This run uses the IHP SG13G2 PDK with a modified .lib file. The gates' delay, capacitance and power values were changed, so the results differ from those of the original IHP SG13G2. The other PDK files (.lef, .gds, wire RC) are unchanged.

## src/rtl/uart_buffer_pkg.sv

```systemverilog
// Shared definitions for the UART transmit buffer: entry layout and widths.
package uart_buffer_pkg;

  // Each entry packs {parity type, parity enable, data}.
  function automatic int unsigned entry_width(input int unsigned data_width_log2);
    return (2 ** data_width_log2) + 2;
  endfunction

  // Bit offset of the data field within an entry.
  localparam int unsigned DataOffset = 0;

  // Bit offset of the parity-enable field within an entry.
  function automatic int unsigned par_en_offset(input int unsigned data_width_log2);
    return 2 ** data_width_log2;
  endfunction

  // Bit offset of the parity-type field within an entry.
  function automatic int unsigned par_type_offset(input int unsigned data_width_log2);
    return (2 ** data_width_log2) + 1;
  endfunction

endpackage

```

## src/rtl/uart_buffer_mem.sv

```systemverilog
// Register-file storage for the transmit buffer: one synchronous write port,
// one asynchronous read port, and full clear on either reset.
module uart_buffer_mem
  import uart_buffer_pkg::*;
#(
  parameter int unsigned DataWIDTH  = 3,
  parameter int unsigned DEPTH_LOG2 = 2
) (
  input  logic                                 i_clk,
  input  logic                                 i_rst_asyn_n,
  input  logic                                 i_flush_n,
  input  logic                                 i_we,
  input  logic [DEPTH_LOG2-1:0]                i_waddr,
  input  logic [entry_width(DataWIDTH)-1:0]    i_wdata,
  input  logic [DEPTH_LOG2-1:0]                i_raddr,
  output logic [entry_width(DataWIDTH)-1:0]    o_rdata
);

  localparam int unsigned EntryW = entry_width(DataWIDTH);
  localparam int unsigned Depth  = 2 ** DEPTH_LOG2;

  logic [EntryW-1:0] r_mem [Depth];

  // Storage array: cleared by either reset, otherwise written on an accepted push.
  always_ff @(posedge i_clk or negedge i_rst_asyn_n) begin
    if (!i_rst_asyn_n) begin
      for (int i = 0; i < Depth; i++) r_mem[i] <= '0;
    end else if (!i_flush_n) begin
      for (int i = 0; i < Depth; i++) r_mem[i] <= '0;
    end else if (i_we) begin
      r_mem[i_waddr] <= i_wdata;
    end
  end

  assign o_rdata = r_mem[i_raddr];

endmodule

```

## src/rtl/uart_tx_fifo_buffer.sv

```systemverilog
// Multi-entry FIFO in front of the UART transmitter. Each entry carries its own
// parity configuration; outputs are first-word-fall-through and gated to zero
// when empty.
module uart_tx_fifo_buffer
  import uart_buffer_pkg::*;
#(
  parameter int unsigned DataWIDTH  = 3,
  parameter int unsigned DEPTH_LOG2 = 2
) (
  input  logic                        Buffer_CLK,
  input  logic                        Buffer_RST_ASYN,
  input  logic                        Buffer_RST_SYN,
  input  logic                        Buffer_WR_EN,
  input  logic [(2**DataWIDTH)-1:0]   Buffer_Pdata_in,
  input  logic                        Buffer_ParityEn_in,
  input  logic                        Buffer_ParBit_in,
  input  logic                        Buffer_RD_EN,
  output logic [(2**DataWIDTH)-1:0]   Buffer_Pdata_out,
  output logic                        Buffer_ParityEn_out,
  output logic                        Buffer_ParBit_out,
  output logic                        Buffer_VALID,
  output logic                        Buffer_FULL,
  output logic [DEPTH_LOG2:0]         Buffer_COUNT,
  output logic                        Buffer_OVF
);

  localparam int unsigned DataW     = 2 ** DataWIDTH;
  localparam int unsigned EntryW    = entry_width(DataWIDTH);
  localparam int unsigned ParEnOff  = par_en_offset(DataWIDTH);
  localparam int unsigned ParTypOff = par_type_offset(DataWIDTH);
  localparam int unsigned Depth     = 2 ** DEPTH_LOG2;
  localparam logic [DEPTH_LOG2:0] DepthCnt = (DEPTH_LOG2 + 1)'(Depth);

  logic [DEPTH_LOG2-1:0] r_wr_ptr;
  logic [DEPTH_LOG2-1:0] r_rd_ptr;
  logic [DEPTH_LOG2:0]   r_count;
  logic                  r_ovf;

  logic              w_push_acc;
  logic              w_pop_acc;
  logic              w_valid;
  logic [EntryW-1:0] w_wdata;
  logic [EntryW-1:0] w_head;

  assign w_valid    = (r_count != '0);
  // Full/empty decisions use the pre-edge count, so a push while full is dropped
  // even when a pop frees a slot in the same cycle.
  assign w_push_acc = Buffer_WR_EN && (r_count != DepthCnt);
  assign w_pop_acc  = Buffer_RD_EN && w_valid;

  // Pack the incoming entry into its storage layout.
  always_comb begin
    w_wdata                          = '0;
    w_wdata[DataOffset +: DataW]     = Buffer_Pdata_in;
    w_wdata[ParEnOff]                = Buffer_ParityEn_in;
    w_wdata[ParTypOff]               = Buffer_ParBit_in;
  end

  uart_buffer_mem #(
    .DataWIDTH  (DataWIDTH),
    .DEPTH_LOG2 (DEPTH_LOG2)
  ) u_mem (
    .i_clk        (Buffer_CLK),
    .i_rst_asyn_n (Buffer_RST_ASYN),
    .i_flush_n    (Buffer_RST_SYN),
    .i_we         (w_push_acc),
    .i_waddr      (r_wr_ptr),
    .i_wdata      (w_wdata),
    .i_raddr      (r_rd_ptr),
    .o_rdata      (w_head)
  );

  // Pointers, occupancy and sticky overflow; sync flush outranks push/pop.
  always_ff @(posedge Buffer_CLK or negedge Buffer_RST_ASYN) begin
    if (!Buffer_RST_ASYN) begin
      r_wr_ptr <= '0;
      r_rd_ptr <= '0;
      r_count  <= '0;
      r_ovf    <= 1'b0;
    end else if (!Buffer_RST_SYN) begin
      r_wr_ptr <= '0;
      r_rd_ptr <= '0;
      r_count  <= '0;
      r_ovf    <= 1'b0;
    end else begin
      if (w_push_acc) r_wr_ptr <= r_wr_ptr + DEPTH_LOG2'(1);
      if (w_pop_acc)  r_rd_ptr <= r_rd_ptr + DEPTH_LOG2'(1);
      if (Buffer_WR_EN && !w_push_acc) r_ovf <= 1'b1;
      unique case ({w_push_acc, w_pop_acc})
        2'b10:   r_count <= r_count + (DEPTH_LOG2 + 1)'(1);
        2'b01:   r_count <= r_count - (DEPTH_LOG2 + 1)'(1);
        default: r_count <= r_count;
      endcase
    end
  end

  // Head outputs shown only while valid; all outputs derive from registered state.
  always_comb begin
    Buffer_Pdata_out    = '0;
    Buffer_ParityEn_out = 1'b0;
    Buffer_ParBit_out   = 1'b0;
    if (w_valid) begin
      Buffer_Pdata_out    = w_head[DataOffset +: DataW];
      Buffer_ParityEn_out = w_head[ParEnOff];
      Buffer_ParBit_out   = w_head[ParTypOff];
    end
  end

  assign Buffer_VALID = w_valid;
  assign Buffer_FULL  = (r_count == DepthCnt);
  assign Buffer_COUNT = r_count;
  assign Buffer_OVF   = r_ovf;

endmodule

```

## config.mk

```make
export PLATFORM = ihp-sg13g2
export DESIGN_NAME = uart_tx_fifo_buffer
export DESIGN_NICKNAME = d
export VERILOG_FILES = /design/src/rtl/uart_buffer_pkg.sv /design/src/rtl/uart_buffer_mem.sv /design/src/rtl/uart_tx_fifo_buffer.sv
export SDC_FILE = /design/constraint.sdc
export NUM_CORES = 1
export LEC_CHECK = 0
export BUFFER_PORTS_ARGS = -buffer_cell sg13g2_buf_2
export CAP_MARGIN = 40
export CORE_MARGIN = 30
export CORE_UTILIZATION = 62
export DETAILED_ROUTE_END_ITERATION = 7
export LIB_FILES = /design/modified/sg13g2_stdcell_typ_1p20V_25C.lib
export MAX_ROUTING_LAYER = Metal4
export PLACE_DENSITY_LB_ADDON = 0.1
export SLEW_MARGIN = 5
export SYNTH_ARGS = -nofsm -noshare
export SYNTH_HDL_FRONTEND = slang
export SYNTH_HIERARCHICAL = 1
export SYNTH_SLANG_ARGS = --single-unit
```

## constraint.sdc

```tcl
create_clock -name Buffer_CLK -period 4.05 [get_ports Buffer_CLK]
set_clock_uncertainty 0.1 [all_clocks]
set_input_delay 0.81 -clock Buffer_CLK [delete_from_list [all_inputs] [get_ports Buffer_CLK]]
set_output_delay 0.81 -clock Buffer_CLK [all_outputs]
set_load 0.02 [all_outputs]
```

## ihp-sg13g2_excerpts/config.mk

```make
# Excerpt of ihp-sg13g2/config.mk
# A value set with ?= is a default, which the design's own settings replace.
export DONT_USE_CELLS += \
sg13g2_lgcp_1 \
sg13g2_sighold \
sg13g2_slgcp_1 \
sg13g2_dfrbp_2
export CORE_MARGIN ?= 17.5
export PLACE_DENSITY ?= 0.65
export MIN_ROUTING_LAYER    ?= Metal2
export MAX_ROUTING_LAYER    ?= Metal5
```

## ihp-sg13g2_excerpts/tech.lef

```lef
# Excerpt of ihp-sg13g2/lef/sg13g2_tech.lef
LAYER Metal2
  TYPE ROUTING ;
  DIRECTION VERTICAL ;
  PITCH 0.48 ;
  WIDTH 0.20 ;
END Metal2
LAYER Metal3
  TYPE ROUTING ;
  DIRECTION HORIZONTAL ;
  PITCH 0.42 ;
  WIDTH 0.20 ;
END Metal3
LAYER Metal4
  TYPE ROUTING ;
  DIRECTION VERTICAL ;
  PITCH 0.48 ;
  WIDTH 0.20 ;
END Metal4
LAYER Metal5
  TYPE ROUTING ;
  DIRECTION HORIZONTAL ;
  PITCH 0.42 ;
  WIDTH 0.20 ;
END Metal5
# Excerpt of ihp-sg13g2/lef/sg13g2_stdcell.lef
SITE CoreSite
  CLASS CORE ;
  SIZE 0.48 BY 3.78 ;
END CoreSite
```

## ihp-sg13g2_excerpts/setRC.tcl

```tcl
# Excerpt of ihp-sg13g2/setRC.tcl
# Resistance in kohm and capacitance in pF, per um of wire. Final timing uses extracted values instead.
set_layer_rc -layer Metal2 -resistance 2.53519E-03 -capacitance 1.69121E-04
set_layer_rc -layer Metal3 -resistance 1.54329E-03 -capacitance 1.82832E-04
set_layer_rc -layer Metal4 -resistance 6.31424E-04 -capacitance 1.66454E-04
set_layer_rc -layer Metal5 -resistance 6.84051E-04 -capacitance 8.57431E-05
set_wire_rc -signal -resistance 2.07259E-03 -capacitance 1.73072E-04
set_wire_rc -clock -resistance 2.48603E-03 -capacitance 1.44812E-04
```

## ihp-sg13g2_excerpts/modified/cells.lib

```liberty
/* modified .lib (not the original values) */
/* An excerpt, not the whole library; the values are the modified ones that the flow read. Cells:
   for some kinds of gate, the type with the most instances after synthesis of the first run. Some
   cells of the worst setup path after synthesis of the first run are included. Delay tables are
   given for some arcs of that path, cut to the rows and columns near its slews and loads. Of an
   arc's conditions, only those that set its delay on the path are kept. The other tables are
   samples, cut to their first index points. Everything else is left out. */
/* /design/modified/sg13g2_stdcell_typ_1p20V_25C.lib (modified) */
library (sg13g2_stdcell_typ_1p20V_25C) {
  delay_model : table_lookup;
  capacitive_load_unit (1,pf);
  leakage_power_unit : "1pW";
  time_unit : "1ns";
  voltage_unit : "1V";
  nom_voltage : 1.2;
  power_lut_template (POWER_7x7ds1) {
    variable_1 : input_transition_time;
    variable_2 : total_output_net_capacitance;
  }
  lu_table_template (TIMING_DELAY_7x7ds1) {
    variable_1 : input_net_transition;
    variable_2 : total_output_net_capacitance;
  }
  power_lut_template (passive_POWER_7x1ds1) {
    variable_1 : input_transition_time;
  }
  cell (sg13g2_a21oi_1) {
    area : 9.072;
    cell_leakage_power : 177.439;
    pin (Y) {
      direction : "output";
      function : "!((A1*A2)+B1)";
      timing () {
        related_pin : "B1";
        timing_sense : negative_unate;
        timing_type : combinational;
        when : "(A1 * !A2)";
        cell_rise (TIMING_DELAY_7x7ds1) {
          index_1 ("0.0186, 0.0966");
          index_2 ("0.001, 0.0234, 0.039");
          values ( \
            "0.0588549, 0.236583, 0.357052", \
            "0.0950607, 0.283448, 0.404247" \
          );
        }
      }
    }
    pin (A1) {
      direction : "input";
      capacitance : 0.00286322;
      rise_capacitance : 0.00283662;
      fall_capacitance : 0.00288982;
    }
    pin (A2) {
      direction : "input";
      capacitance : 0.00289702;
      rise_capacitance : 0.00294103;
      fall_capacitance : 0.002853;
    }
    pin (B1) {
      direction : "input";
      capacitance : 0.00273438;
      rise_capacitance : 0.00280136;
      fall_capacitance : 0.0026674;
    }
  }
  cell (sg13g2_and2_1) {
    area : 9.072;
    cell_leakage_power : 206.415;
    pin (X) {
      direction : "output";
      function : "(A*B)";
      timing () {
        related_pin : "A";
        timing_sense : positive_unate;
        timing_type : combinational;
        cell_rise (TIMING_DELAY_7x7ds1) {
          index_1 ("0.0186, 0.0966");
          index_2 ("0.001, 0.0234, 0.039");
          values ( \
            "0.107402, 0.218833, 0.289632", \
            "0.159549, 0.272557, 0.343233" \
          );
        }
      }
    }
    pin (A) {
      direction : "input";
      capacitance : 0.00294937;
      rise_capacitance : 0.00295147;
      fall_capacitance : 0.00294726;
    }
    pin (B) {
      direction : "input";
      capacitance : 0.0029419;
      rise_capacitance : 0.00300382;
      fall_capacitance : 0.00287998;
    }
  }
  cell (sg13g2_buf_4) {
    area : 14.5152;
    cell_leakage_power : 317.113;
    pin (X) {
      direction : "output";
      function : "A";
      timing () {
        related_pin : "A";
        timing_sense : positive_unate;
        timing_type : combinational;
        cell_fall (TIMING_DELAY_7x7ds1) {
          index_1 ("0.0966, 0.174, 0.3294");
          index_2 ("0.001, 0.0936");
          values ( \
            "0.18072, 0.29875", \
            "0.22539, 0.347196", \
            "0.288956, 0.419529" \
          );
        }
      }
    }
    pin (A) {
      direction : "input";
      capacitance : 0.00392428;
      rise_capacitance : 0.00409075;
      fall_capacitance : 0.00375782;
    }
  }
  cell (sg13g2_dfrbpq_1) {
    area : 48.9888;
    cell_leakage_power : 643.25;
    pin (Q) {
      direction : "output";
      function : "IQ";
      timing () {
        related_pin : "CLK";
        timing_sense : non_unate;
        timing_type : rising_edge;
        cell_rise (TIMING_DELAY_7x7ds1) {
          index_1 ("0.0186, 0.0966, 0.174");
          index_2 ("0.001, 0.0234");
          values ( \
            "0.182885, 0.259221", \
            "0.226843, 0.303851", \
            "0.256876, 0.333742" \
          );
        }
      }
    }
    pin (CLK) {
      direction : "input";
      capacitance : 0.00307434;
      rise_capacitance : 0.00329598;
      fall_capacitance : 0.00281577;
      internal_power () {
        rise_power (passive_POWER_7x1ds1) {
          index_1 ("0.0186, 0.0966, 0.174");
          values ( \
            "0.0114887, 0.0110869, 0.0111144" \
          );
        }
      }
    }
    pin (D) {
      direction : "input";
      capacitance : 0.00157578;
      rise_capacitance : 0.00156458;
      fall_capacitance : 0.00158699;
    }
    pin (RESET_B) {
      direction : "input";
      capacitance : 0.00564619;
      rise_capacitance : 0.00565721;
      fall_capacitance : 0.005637;
    }
    ff (IQ,IQN) {
      clear : "RESET_B'";
      clocked_on : "CLK";
      next_state : "D";
    }
  }
  cell (sg13g2_inv_1) {
    area : 5.4432;
    cell_leakage_power : 86.3144;
    pin (Y) {
      direction : "output";
      function : "!(A)";
      timing () {
        related_pin : "A";
        timing_sense : negative_unate;
        timing_type : combinational;
        cell_fall (TIMING_DELAY_7x7ds1) {
          index_1 ("0.0186, 0.0966, 0.174");
          index_2 ("0.001, 0.0234");
          values ( \
            "0.0212757, 0.0771986", \
            "0.0424621, 0.1261", \
            "0.0539353, 0.162528" \
          );
        }
      }
    }
    pin (A) {
      direction : "input";
      capacitance : 0.00324022;
      rise_capacitance : 0.0032987;
      fall_capacitance : 0.00318175;
    }
  }
  cell (sg13g2_mux2_1) {
    area : 18.144;
    cell_leakage_power : 391.679;
    pin (X) {
      direction : "output";
      function : "(!S*A0)+(S*A1)";
      timing () {
        related_pin : "A0";
        timing_sense : positive_unate;
        timing_type : combinational;
        cell_rise (TIMING_DELAY_7x7ds1) {
          index_1 ("0.0186, 0.0966");
          index_2 ("0.001, 0.0234");
          values ( \
            "0.0940926, 0.1782", \
            "0.136389, 0.220893" \
          );
        }
      }
    }
    pin (A0) {
      direction : "input";
      capacitance : 0.00333666;
      rise_capacitance : 0.00338761;
      fall_capacitance : 0.0032857;
    }
    pin (A1) {
      direction : "input";
      capacitance : 0.00346153;
      rise_capacitance : 0.00351228;
      fall_capacitance : 0.00341078;
    }
    pin (S) {
      direction : "input";
      capacitance : 0.00606037;
      rise_capacitance : 0.00611591;
      fall_capacitance : 0.00600484;
    }
  }
  cell (sg13g2_nand3_1) {
    area : 9.072;
    cell_leakage_power : 89.8003;
    pin (Y) {
      direction : "output";
      function : "!(A*B*C)";
      internal_power () {
        related_pin : "C";
        rise_power (POWER_7x7ds1) {
          index_1 ("0.0186, 0.0966, 0.174");
          index_2 ("0.001, 0.0234, 0.039");
          values ( \
            "0.00393495, 0.00395489, 0.00388861", \
            "0.00357972, 0.00377637, 0.00376667", \
            "0.00367992, 0.003682, 0.00373519" \
          );
        }
      }
    }
    pin (A) {
      direction : "input";
      capacitance : 0.00311015;
      rise_capacitance : 0.003149;
      fall_capacitance : 0.0030713;
    }
    pin (B) {
      direction : "input";
      capacitance : 0.00325025;
      rise_capacitance : 0.0033641;
      fall_capacitance : 0.0031364;
    }
    pin (C) {
      direction : "input";
      capacitance : 0.0032175;
      rise_capacitance : 0.00334827;
      fall_capacitance : 0.00308674;
    }
  }
  cell (sg13g2_nand3b_1) {
    area : 12.7008;
    pin (Y) {
      direction : "output";
      function : "!(!A_N*B*C)";
      timing () {
        related_pin : "B";
        timing_sense : negative_unate;
        timing_type : combinational;
        cell_fall (TIMING_DELAY_7x7ds1) {
          index_1 ("0.174, 0.3294");
          index_2 ("0.001, 0.0234, 0.039");
          values ( \
            "0.192111, 0.503798, 0.691012", \
            "0.237723, 0.609011, 0.810415" \
          );
        }
      }
    }
    pin (A_N) {
      direction : "input";
      capacitance : 0.00240036;
      rise_capacitance : 0.00243272;
      fall_capacitance : 0.002368;
    }
    pin (B) {
      direction : "input";
      capacitance : 0.00321094;
      rise_capacitance : 0.00332509;
      fall_capacitance : 0.00309677;
    }
    pin (C) {
      direction : "input";
      capacitance : 0.00322903;
      rise_capacitance : 0.00336004;
      fall_capacitance : 0.00309801;
    }
  }
  cell (sg13g2_nor2b_1) {
    area : 9.072;
    cell_leakage_power : 221.439;
    pin (Y) {
      direction : "output";
      function : "!(A+!B_N)";
      timing () {
        related_pin : "A";
        timing_sense : negative_unate;
        timing_type : combinational;
        cell_rise (TIMING_DELAY_7x7ds1) {
          index_1 ("0.0186, 0.0966");
          index_2 ("0.001, 0.0234");
          values ( \
            "0.0402671, 0.19162", \
            "0.0664097, 0.23183" \
          );
        }
      }
    }
    pin (A) {
      direction : "input";
      capacitance : 0.00356665;
      rise_capacitance : 0.0036568;
      fall_capacitance : 0.00347649;
    }
    pin (B_N) {
      direction : "input";
      capacitance : 0.00276443;
      rise_capacitance : 0.00280128;
      fall_capacitance : 0.0027276;
    }
  }
  cell (sg13g2_o21ai_1) {
    area : 9.072;
    cell_leakage_power : 195.026;
    pin (Y) {
      direction : "output";
      function : "!((A1+A2)*B1)";
      timing () {
        related_pin : "B1";
        timing_sense : negative_unate;
        timing_type : combinational;
        when : "(!A1 * A2)";
        cell_fall (TIMING_DELAY_7x7ds1) {
          index_1 ("0.0966, 0.174, 0.3294");
          index_2 ("0.001, 0.0234");
          values ( \
            "0.0754385, 0.24241", \
            "0.0916641, 0.292027", \
            "0.112423, 0.368538" \
          );
        }
      }
      internal_power () {
        related_pin : "B1";
        rise_power (POWER_7x7ds1) {
          index_1 ("0.0186, 0.0966, 0.174");
          index_2 ("0.001, 0.0234");
          values ( \
            "0.00286539, 0.00373432", \
            "0.0026059, 0.00333497", \
            "0.00285678, 0.00309022" \
          );
        }
      }
    }
    pin (A1) {
      direction : "input";
      capacitance : 0.00445045;
      rise_capacitance : 0.00457272;
      fall_capacitance : 0.00432817;
    }
    pin (A2) {
      direction : "input";
      capacitance : 0.00440959;
      rise_capacitance : 0.00465635;
      fall_capacitance : 0.00416283;
    }
    pin (B1) {
      direction : "input";
      capacitance : 0.00423671;
      rise_capacitance : 0.0043555;
      fall_capacitance : 0.00411792;
    }
  }
  cell (sg13g2_or3_1) {
    area : 12.7008;
    cell_leakage_power : 184.104;
    pin (X) {
      direction : "output";
      function : "(A+B+C)";
      timing () {
        related_pin : "A";
        timing_sense : positive_unate;
        timing_type : combinational;
        cell_rise (TIMING_DELAY_7x7ds1) {
          index_1 ("0.0186, 0.0966");
          index_2 ("0.001, 0.0234, 0.039");
          values ( \
            "0.123303, 0.252496, 0.335982", \
            "0.201394, 0.331341, 0.414751" \
          );
        }
      }
    }
    pin (A) {
      direction : "input";
      capacitance : 0.00334656;
      rise_capacitance : 0.0033602;
      fall_capacitance : 0.00333292;
    }
    pin (B) {
      direction : "input";
      capacitance : 0.00326064;
      rise_capacitance : 0.00330805;
      fall_capacitance : 0.00321324;
    }
    pin (C) {
      direction : "input";
      capacitance : 0.00309997;
      rise_capacitance : 0.00322421;
      fall_capacitance : 0.00297575;
    }
  }
}
```

# results with the modified .lib
The excerpt's cells in the synthesized netlist of the first run --
Instances and area:
- dfrbpq_1 | count 48, area of all instances 2351.5 um2
- o21ai_1 | count 35, area of all instances 317.5 um2
- nand3_1 | count 33, area of all instances 299.4 um2
- inv_1 | count 18, area of all instances 98.0 um2
- and2_1 | count 13, area of all instances 117.9 um2
- mux2_1 | count 12, area of all instances 217.7 um2
- buf_4 | count 12, area of all instances 174.2 um2
- nor2b_1 | count 11, area of all instances 99.8 um2
- a21oi_1 | count 5, area of all instances 45.4 um2
- nand3b_1 | count 4, area of all instances 50.8 um2
- or3_1 | count 2, area of all instances 25.4 um2
- types not in the excerpt (15) | count 44, area of all instances 713.1 um2
- all cells | count 237, area of all instances 4510.6 um2

Slew, load and delay along the worst setup path after synthesis of the first run --
OpenSTA, ideal clock, no wires.
Launch: path kind input to register, arrival at the input port 0.8100 ns
Arc by arc:
- inv_1 | arc A to Y, edges rise to fall, input slew 0.0000 ns, output load 0.0027 pF, arc delay 0.0199 ns
- a21oi_1 | arc B1 to Y, edges fall to rise, input slew 0.0125 ns, output load 0.0190 pF, arc delay 0.1978 ns
- nand3b_1 | arc B to Y, edges rise to fall, input slew 0.2441 ns, output load 0.0075 pF, arc delay 0.3112 ns
- buf_4 | arc A to X, edges fall to fall, input slew 0.2237 ns, output load 0.0309 pF, arc delay 0.2859 ns
- nand3_1 | arc C to Y, edges fall to rise, input slew 0.0827 ns, output load 0.0044 pF, arc delay 0.1326 ns
- o21ai_1 | arc B1 to Y, edges rise to fall, input slew 0.0974 ns, output load 0.0016 pF, arc delay 0.0800 ns
At the end point: arrival time 1.8373 ns, data required time 3.7952 ns, path slack 1.9579 ns

# results with the modified .lib
==> results.tsv, run 1 <==
stage	metric	value	unit
synthesis	area leader, netlist	dfrbpq_1	
finish	share of layout cells above drive strength 1	15.4	%
detailed_routing	WL Metal3	3520	um
clock_network	Root Buffer	buf_4	
detailed_routing	Vias	1854	
pwr	worst vdd ir	1.04	mV
worst_setup_path	Critical Path, Cell by Cell	buf_1 > nor3_2 > buf_1 > nor2b_1 > buf_2	
worst_setup_path	CP delay by family, top	buffers and inverters	
worst_setup_path	crit path launch type	flip-flop	
clock_network	post-CTS setup repair buffer count	0	
timing	Fin Setup TNS	0	ns
placement	post-DP HPWL	6180	um
worst_setup_path	R2R setup slack	1.28	ns
pwr	Leak Pwr	0.216	uW
hold_path	Hold EP	Buffer_OVF	
worst_setup_path	length in cells of the worst reg-to-reg path	6	
timing	slew at the pin closest to its max-slew limit	0.596	ns
hold_path	HP Class	reg2reg	
timing	# setup viols final	0	
detailed_routing	Metal4 WL	142	um
detailed_routing	post-route ant nets	0	
placement	Buffers on Ports	30	
timing	Fin Hold WS	0.280	ns
finish	ANT cells	0	
pwr	total power	1010	uW
clock_network	CTS Sinks	48	
clock_network	# hold bufs at CTS	0	
global_route	initial antenna violation count	0	
synthesis	Yosys warning count	4	
detailed_routing	detailed-route vias per instance	6.33	
hold_path	Worst Hold Depth	2	
worst_setup_path	FF-to-FF Start	Buffer_COUNT[2]	
detailed_routing	wl on Metal2	4350	um
timing	Max Fclk	320	MHz
worst_setup_path	CP dominant cell by count	buf_1	
worst_setup_path	slowest CP cell	buf_1	
pwr	PD cells	204	nW/um^2
detailed_routing	DR pass1 iterations	4	
detailed_routing	DRC	0	
pwr	Clk pwr share	19.7	%
floorplanning	core area	7070	um^2
global_route	GRT overflow	0	
placement	GPL Wtd Cong	0.609	
worst_setup_path	crit-path max cell delay	0.48	ns
flow_run	maxcap violations	0	
pwr	Int Power	837	uW
clock_network	worst skew pair latency	0.46	ns
worst_setup_path	Critical Path AT	2.21	ns
floorplanning	IO Count	31	
finish	fin util	69.9	%
synthesis	ranking of synthesized cells by area	dfrbpq_1, mux4_1, o21ai_1, nand3_1, mux2_1	
timing	fin crit period	3.12	ns
floorplanning	die area	21100	um^2
global_route	pin count of the biggest net entering global routing	9	
clock_network	CTS clk-pin slew, worst paths	0.09	ns
global_route	Total GRT Usage	7.13	%
clock_network	post-cts sizing count	0	
synthesis	synthesized cell area	4510	um^2
worst_setup_path	r2r endpoint	u_mem/r_mem[4]	
floorplanning	Initial Util	63.8	%
floorplanning	Die Span X	145	um
clock_network	CTS tree	built	
synthesis	Synth cell types	26	
timing	fin crit share	77.0	%
detailed_routing	drt total wl	8020	um
pwr	Flop pwr share	68.9	%
floorplanning	Die Ht	145	um
clock_network	Num CTS Buffers	9	
worst_setup_path	WS Path Type	reg2out	
synthesis	Synth Area per Inst	19.0	um^2
synthesis	share of the synthesized area in the top cell type	52.1	%
worst_setup_path	Critical Path Stages	5	
worst_setup_path	crit path buf inv count	3	
detailed_routing	DR WL/cell	27.4	um
worst_setup_path	crit end category	output port	
pwr	Sw Share	16.7	%
clock_network	CTS max path bufs	2	
status	status	finished, final reports clean	
timing	pins over their fanout limit	0	
timing	RSZ-0062 raised after global routing	no	
synthesis	Syn Inst Count	237	
detailed_routing	drt initial violations	77	
pwr	Psw	168	uW
timing	Fin. Hold Viols	0	
timing	final slew viol count	0	
timing	relative slew slack	76.2	%
detailed_routing	highest metal used	Metal4	
clock_network	H-tree Lvls	3	
floorplanning	number of core rows	22	
finish	fin nets	310	
synthesis	Yosys reg bits	48	
global_route	vias in the first global route	1998	
worst_setup_path	critical path data required time	3.14	ns
floorplanning	tap cells	0	
global_route	first-pass GRT wire length	12600	um
pwr	Comb pwr share	11.4	%
synthesis	fraction of the yosys area taken by sequential cells	52.1	%
synthesis	syn_nets	252	
hold_path	Worst Hold Launch	Buffer_OVF	
finish	P&R area growth vs syn	9.41	%
worst_setup_path	worst-path maximum fanout	8	
==> sequential cells by signal (all words and copies together), names as in the netlist <==
name	cells
Buffer_COUNT	3
r_rd_ptr	2
r_wr_ptr	2
Buffer_OVF	1
u_mem/r_mem	40
==> how the worst max path moves through the flow <==
stage | from | to | slack (ns)
after global placement | Buffer_WR_EN | u_mem/r_mem[4] | 1.13
after floorplan | Buffer_WR_EN | u_mem/r_mem[20] | 1.96
after global routing | Buffer_COUNT[2] | Buffer_Pdata_out[7] | 0.70
after detailed placement | Buffer_WR_EN | u_mem/r_mem[4] | 1.02
final | Buffer_COUNT[2] | Buffer_Pdata_out[4] | 0.93
after CTS | Buffer_COUNT[2] | Buffer_Pdata_out[4] | 0.88
==> layer usage <==
metal | GRT usage [%] | up-vias
Metal2 | 12.7 | 839
Metal4 | 0 | 0
Metal5 | - | -
Metal1 | - | 987
Metal3 | 8.32 | 28
==> stage by stage <==
step / setup slack, ns / cell area [um^2] / cells
3_5_place_dp: 1.02 / 4800 / 284
4_1_cts: 0.878 / 4940 / 293
6_report: 0.930 / 4940 / 293
2_1_floorplan: 1.96 / 4510 / 237
5_1_grt: 0.701 / 4940 / 293
3_3_place_gp: 1.13 / 4800 / 284
==> cell families (layout without fill, tap and decap cells) <==
family / Yosys count / after routing / synth area share [%]
simple gates: 91 / 91 / 18.7
flops: 48 / 48 / 52.1
compound gates: 41 / 41 / 8.37
buf+inv: 34 / 90 / 7.08
mux: 23 / 23 / 13.7
==> final cells by class <==
class | count | area (um^2)
Inverter | 18 | 98.0
Multi-Input combinational cell | 155 | 1840
Fill cell | 340 | 2130
Sequential cell | 48 | 2350
Clock buffer | 9 | 131
Timing Repair Buffer | 63 | 515
==> worst reg2reg max path, delay by kind of cell, from the launching register on <==
kind / cells / stage delay, ns
compound gates: 2 / 0.48
buf+inv: 2 / 0.82
simple gates: 2 / 0.93
flops: 1 / 0.29
==> cell usage in the layout (no fill, tap or decap), drive strengths merged, types with 3 or more instances in the layout <==
cell type / netlist / final
nor2: 5 / 5
nand2b: 3 / 3
inv: 18 / 18
a21oi: 5 / 5
dfrbpq: 48 / 48
nor2b: 11 / 11
nand3: 33 / 33
o21ai: 35 / 35
mux4: 10 / 10
buf: 16 / 72
nand2: 13 / 13
and2: 13 / 13
mux2: 13 / 13
nand3b: 4 / 4
==> cells in the mapped netlist <==
cell,number
nand2_1,13
nor4_2,1
o21ai_1,35
mux4_1,10
nand3_1,33
inv_1,18
nand3b_1,4
mux2_1,12
nand4_1,2
nor2_1,5
or3_1,2
a221oi_1,1
nand2b_1,3
a21oi_1,5
and2_1,13
buf_4,12
buf_2,1
buf_8,1
nor2b_1,11
nor3_2,1
nor3_1,1
or2_2,1
and3_1,1
mux2_2,1
buf_1,2
dfrbpq_1,48
==> power groups by stage <==
stage | Combinational, uW | Sequential (uW) | Clock [uW]
after global placement | 114 | 710 | 0
after global routing | 123 | 692 | 215
after detailed placement | 116 | 710 | 0
after floorplan | 84.8 | 707 | 0
final | 115 | 692 | 198
after CTS | 116 | 692 | 201
(Power assumes the default switching activity.)
==> run 2, diff against run 1 <==
ABC_AREA = 1   (was unset)
CORE_UTILIZATION = 59   (was 62)
clock period = 2.9 ns   (was 4.05 ns; I/O delays follow)
# results with the modified .lib
==> run 2 against run 1 <==
Against the previous run: clock-buffer cell count stayed put; hold slack better by 0.0054 ns; first-iteration DRC count is 120% higher; sequential cell count stayed put; combinational power grew to 3.9 times the previous value; power is 74% higher; sequential power is 47% higher; utilization is 5.6 points lower; critical endpoint is now Buffer_Pdata_out[5]; largest cell class unchanged; largest power group unchanged.
==> results.tsv, run 2 <==
stage	metric	value	unit
finish	most frequent cells in the layout	nor2_1, inv_1, nor3_1, dfrbpq_1, buf_2	
synthesis	Yosys warning count	4	
worst_setup_path	FF-to-FF Start	Buffer_COUNT[1]	
timing	relative slew slack	79.3	%
finish	fill count	509	
status	status	finished, final reports clean	
worst_setup_path	length in cells of the worst reg-to-reg path	9	
detailed_routing	DR pass1 iterations	5	
synthesis	commonest cells in the netlist	nor2_1, inv_1, nor3_1, dfrbpq_1, nor2b_1	
hold_path	Hold EP	Buffer_OVF	
floorplanning	core area	8890	um^2
placement	Buffers on Ports	30	
floorplanning	Die Span X	155	um
synthesis	ranking of synthesized cells by area	dfrbpq_1, nor2_1, nor3_1, inv_1, buf_8	
clock_network	H-tree Lvls	3	
global_route	first-pass GRT wire length	16200	um
clock_network	worst skew pair latency	0.47	ns
detailed_routing	detailed-route vias per instance	5.64	
synthesis	Yosys reg bits	48	
detailed_routing	drt total wl	10300	um
worst_setup_path	Critical Path Start	r_rd_ptr[0]	
global_route	initial antenna violation count	0	
finish	fin cells	473	
synthesis	syn_nets	432	
placement	post-DP HPWL	8180	um
finish	max reg flops	40	
clock_network	Num CTS Buffers	9	
synthesis	Syn Inst Count	417	
flow_run	maxcap violations	0	
timing	fin crit share	92.3	%
synthesis	Synth Area per Inst	12.7	um^2
detailed_routing	DRC	0	
clock_network	# hold bufs at CTS	0	
finish	ANT cells	0	
finish	sequential cell area	2350	um^2
clock_network	CTS clk-pin slew, worst paths	0.09	ns
synthesis	fraction of the yosys area taken by sequential cells	44.4	%
finish	share of layout cells above drive strength 1	16.7	%
detailed_routing	post-route ant nets	0	
worst_setup_path	WS Path Type	reg2out	
pwr	Leak Pwr	0.306	uW
synthesis	synthesized cell area	5300	um^2
floorplanning	die area	23900	um^2
worst_setup_path	critical path data required time	2.22	ns
synthesis	Synth cell types	16	
synthesis	top-count cell post-synth	nor2_1	
timing	slew at the pin closest to its max-slew limit	0.519	ns
detailed_routing	Vias	2666	
global_route	GRT overflow	0	
hold_path	HP Class	reg2reg	
timing	final slew viol count	0	
detailed_routing	drt initial violations	169	
pwr	worst vdd ir	3.96	mV
worst_setup_path	Critical Path AT	2.00	ns
floorplanning	Initial Util	59.6	%
worst_setup_path	r2r endpoint	u_mem/r_mem[4]	
finish	multi-input logic area	2110	um^2
timing	RSZ-0062 raised after global routing	no	
timing	Fin Hold WS	0.285	ns
finish	most common cell after layout, fill and taps aside	nor2_1	
clock_network	CTS max path bufs	2	
global_route	pin count of the biggest net entering global routing	9	
global_route	Total GRT Usage	8.34	%
clock_network	Root Buffer	buf_4	
finish	Biggest register	u_mem/r_mem	
synthesis	top_reg_cell synth	dfrbpq_1	
floorplanning	number of core rows	25	
placement	Inst Count DP	464	
hold_path	Worst Hold Depth	2	
timing	Fin. Hold Viols	0	
worst_setup_path	R2R setup slack	0.87	ns
clock_network	post-CTS setup repair buffer count	0	
global_route	vias in the first global route	2653	
synthesis	area leader, netlist	dfrbpq_1	
synthesis	share of the synthesized area in the top cell type	44.4	%
hold_path	Worst Hold Launch	Buffer_OVF	
finish	P&R area growth vs syn	7.78	%
floorplanning	IO Count	31	
detailed_routing	DR WL/cell	21.8	um
timing	pins over their fanout limit	0	
pwr	PD cells	306	nW/um^2
floorplanning	Die Ht	155	um
timing	# setup viols final	0	
timing	Fin Setup TNS	0	ns
worst_setup_path	worst-path maximum fanout	8	
worst_setup_path	crit path launch type	flip-flop	
finish	fin nets	490	
timing	fin crit period	2.68	ns
clock_network	CTS Sinks	48	
floorplanning	tap cells	0	
clock_network	post-cts sizing count	0	
timing	Max Fclk	373	MHz
clock_network	CTS tree	built	
placement	GPL Wtd Cong	0.636	
worst_setup_path	crit end category	output port	
run 2: changes by cell type after synthesis, sizes merged, moves of 13 or more:
cell	delta
and2	-13
inv	+85
mux2	-13
nand3	-33
nor2	+140
nor3	+70
o21ai	-33
run 2: logic make-up after synthesis:
logic type / share of synthesized area [%]
simple gates: 38.5
buf+inv: 15.7
flops: 44.4
compound gates: 1.37
run 2: cell type report:
type | count | area share, %
sequential | 48 | 41.2
clock buffer | 9 | 2.29
multi-input combinational | 251 | 37.0
timing repair buffer | 62 | 9.28
inverter | 103 | 10.2
run 2: report_power, final:
group / total, uW / internal [uW] / switching [uW]
Sequential: 1020 / 990 / 31.6
Clock: 277 / 132 / 145
Combinational: 447 / 182 / 265
run 2: critical path, cell delays in order (launching register included):
cell,delay [ns]
dfrbpq_1,0.34
inv_1,0.20
buf_2,0.32
nor2_1,0.12
nor3_1,0.07
nor2_1,0.11
nor2b_1,0.14
buf_2,0.25
run 2: how the worst max path moves through the flow:
stage | end | cells after the start | slack [ns]
2_1_floorplan | Buffer_ParBit_out | 3 | 1.19
3_3_place_gp | Buffer_Pdata_out[5] | 7 | 0.65
3_5_place_dp | u_mem/r_mem[4] | 10 | 0.62
4_1_cts | Buffer_Pdata_out[5] | 7 | 0.09
5_1_grt | Buffer_Pdata_out[5] | 7 | 0.01
6_report | Buffer_Pdata_out[5] | 7 | 0.22
run 2: per-stage QoR:
step | area (um^2) | worst slack (ns) | util (%) | power, uW
after floorplan | 5300 | 1.19 | - | 1360
after CTS | 5700 | 0.0934 | 64.1 | 1760
after detailed placement | 5570 | 0.620 | 62.7 | 1490
final | 5710 | 0.222 | 64.2 | 1750
after global routing | 5710 | 0.0119 | 64.2 | 1820
after global placement | 5570 | 0.646 | 62.7 | 1490
run 2: metal layers:
metal   track usage [%]  up-vias  wire length (um)
Metal2             14.7     1193              5020
Metal4           0.0761        0               406
Metal3             9.80       91              4900
Metal5                -        -                 0
Metal1                -     1382                 -
==> run 3, diff against run 2 <==
SLEW_MARGIN = 20   (was 5)
clock period = 2.6 ns   (was 2.9 ns; I/O delays follow)
# results with the modified .lib
==> run 3 against run 2 <==
Against the previous run: register-to-register slack worse by 0.24 ns; sequential share of layout area down 0.52 points; combinational power up 17%; clock power up 13%; die area unchanged; setup slack worse by 0.088 ns; via count down 4.8%; critical path type unchanged; largest cell class unchanged; largest power group unchanged.
==> results.tsv, run 3 (synthesis results as in run 2) <==
stage	metric	value	unit
timing	Fin Hold WS	0.247	ns
worst_setup_path	CP delay by family, top	buffers and inverters	
detailed_routing	post-route ant nets	0	
detailed_routing	drt initial violations	95	
detailed_routing	WL Metal3	4840	um
worst_setup_path	CP dominant cell by count	nor2_1	
finish	sequential cell area	2350	um^2
clock_network	CTS max path bufs	2	
finish	fill count	506	
worst_setup_path	worst-path maximum fanout	8	
detailed_routing	Metal4 WL	272	um
floorplanning	Die Ht	155	um
finish	Biggest register	u_mem/r_mem	
floorplanning	die area	23900	um^2
detailed_routing	Vias	2539	
floorplanning	Die Span X	155	um
floorplanning	tap cells	0	
worst_setup_path	critical path data required time	1.98	ns
worst_setup_path	crit path launch type	flip-flop	
timing	Fin. Hold Viols	0	
finish	ANT cells	0	
clock_network	Root Buffer	buf_4	
finish	max reg flops	40	
finish	P&R area growth vs syn	9.15	%
detailed_routing	DR pass1 iterations	4	
worst_setup_path	Critical Path AT	1.85	ns
finish	most common cell after layout, fill and taps aside	nor2_1	
timing	fin crit share	94.8	%
timing	RSZ-0062 raised after global routing	yes	
finish	multi-input logic area	2110	um^2
clock_network	CTS tree	built	
flow_run	maxcap violations	0	
clock_network	H-tree Lvls	3	
worst_setup_path	crit end category	output port	
status	status	finished, final reports clean	
global_route	Total GRT Usage	8.13	%
pwr	Leak Pwr	0.300	uW
placement	post-DP HPWL	8170	um
timing	# setup viols final	0	
detailed_routing	detailed-route vias per instance	5.30	
timing	Max Fclk	406	MHz
detailed_routing	DRC	0	
floorplanning	number of core rows	25	
timing	final slew viol count	0	
timing	relative slew slack	82.6	%
clock_network	Num CTS Buffers	9	
floorplanning	Initial Util	59.6	%
global_route	initial antenna violation count	0	
pwr	PD cells	341	nW/um^2
clock_network	worst skew pair latency	0.47	ns
floorplanning	core area	8890	um^2
finish	share of layout cells above drive strength 1	17.5	%
worst_setup_path	Critical Path, Cell by Cell	buf_1 > nor2_1 > nor3_1 > nor2_1 > nor2b_1 > buf_2	
worst_setup_path	slowest CP cell	buf_1	
global_route	vias in the first global route	2536	
detailed_routing	drt total wl	10100	um
detailed_routing	wl on Metal2	5030	um
worst_setup_path	crit path buf inv count	2	
global_route	pin count of the biggest net entering global routing	9	
worst_setup_path	crit-path max cell delay	0.41	ns
global_route	GRT overflow	0	
timing	slew at the pin closest to its max-slew limit	0.436	ns
detailed_routing	DR WL/cell	21.2	um
pwr	worst vdd ir	5.10	mV
finish	most frequent cells in the layout	nor2_1, inv_1, nor3_1, dfrbpq_1, buf_2	
global_route	first-pass GRT wire length	15800	um
timing	pins over their fanout limit	0	
finish	fin nets	496	
clock_network	CTS clk-pin slew, worst paths	0.09	ns
finish	fin util	65.0	%
timing	fin crit period	2.47	ns
hold_path	HP Class	in2reg	
clock_network	CTS Sinks	48	
placement	GPL Wtd Cong	0.652	
floorplanning	IO Count	31	
clock_network	# hold bufs at CTS	0	
placement	Buffers on Ports	30	
worst_setup_path	WS Path Type	reg2out	
==> run 3: cell count changes in the layout (fill, tap and decap cells not counted), sizes merged <==
cell / before / now
buf: 71 / 77
==> run 3: cell type report <==
cell class	count	share of cell area (%)
Inverter	103	10.2
Sequential cell	48	40.7
Multi-Input combinational cell	251	36.5
Timing Repair Buffer	68	10.4
Clock buffer	9	2.26
==> run 3: path summary, 6_finish.rpt <==
path                       slack [ns]  depth (start not counted)       startpoint                  end
hold / removal                   0.25                          3     Buffer_WR_EN           Buffer_OVF
setup / recovery                 0.13                          6      r_rd_ptr[0]  Buffer_Pdata_out[4]
setup reg to reg                 0.63                          9  Buffer_COUNT[1]      u_mem/r_mem[11]
max in group asynchronous        1.35                          3  Buffer_RST_ASYN      u_mem/r_mem[27]
hold reg to reg                  0.27                          2       Buffer_OVF           Buffer_OVF
min in group asynchronous        0.33                          1  Buffer_RST_ASYN       u_mem/r_mem[9]
==> run 3: worst reg2reg max path: cells and delay by family (launching register included) <==
| family | cells | stage delay, ns |
|---|---|---|
| buf+inv | 4 | 0.72 |
| simple gates | 5 | 0.69 |
| flops | 1 | 0.33 |
==> run 3: through the flow <==
stage	worst slack, ns	cells	total power [uW]	TNS (ns)	instance area [um^2]
floorplan	0.949	417	1520	0	5300
detailed placement	0.431	470	1680	0	5620
finish	0.135	479	1970	0	5780
CTS	0.00820	479	1980	0	5750
global route	-0.00111	479	2060	-0.00111	5780
global placement	0.456	470	1670	0	5620
==> run 3: repair_timing <==
| action | 4_1_cts | 5_1_grt |
|---|---|---|
| gates resized for setup | 2 | 6 |
| endpoints found under the setup margin | 5 | 9 |
| endpoints found under the hold margin | 0 | 0 |
| setup buffers | 0 | 0 |
| pin swaps | 0 | 0 |
==> run 3: per-layer routing <==
layer / part of all wire, % / track usage, % / vias up
Metal2: 50 / 13.9 / 1104
Metal4: 2.7 / 0.0190 / 0
Metal5: 0 / - / -
Metal1: - / - / 1394
Metal3: 48 / 9.90 / 41
==> run 3: report_power, final <==
group	internal [uW]	total (uW)	switching, uW
registers	1100	1140	33.8
logic	228	522	294
clock network	147	312	165
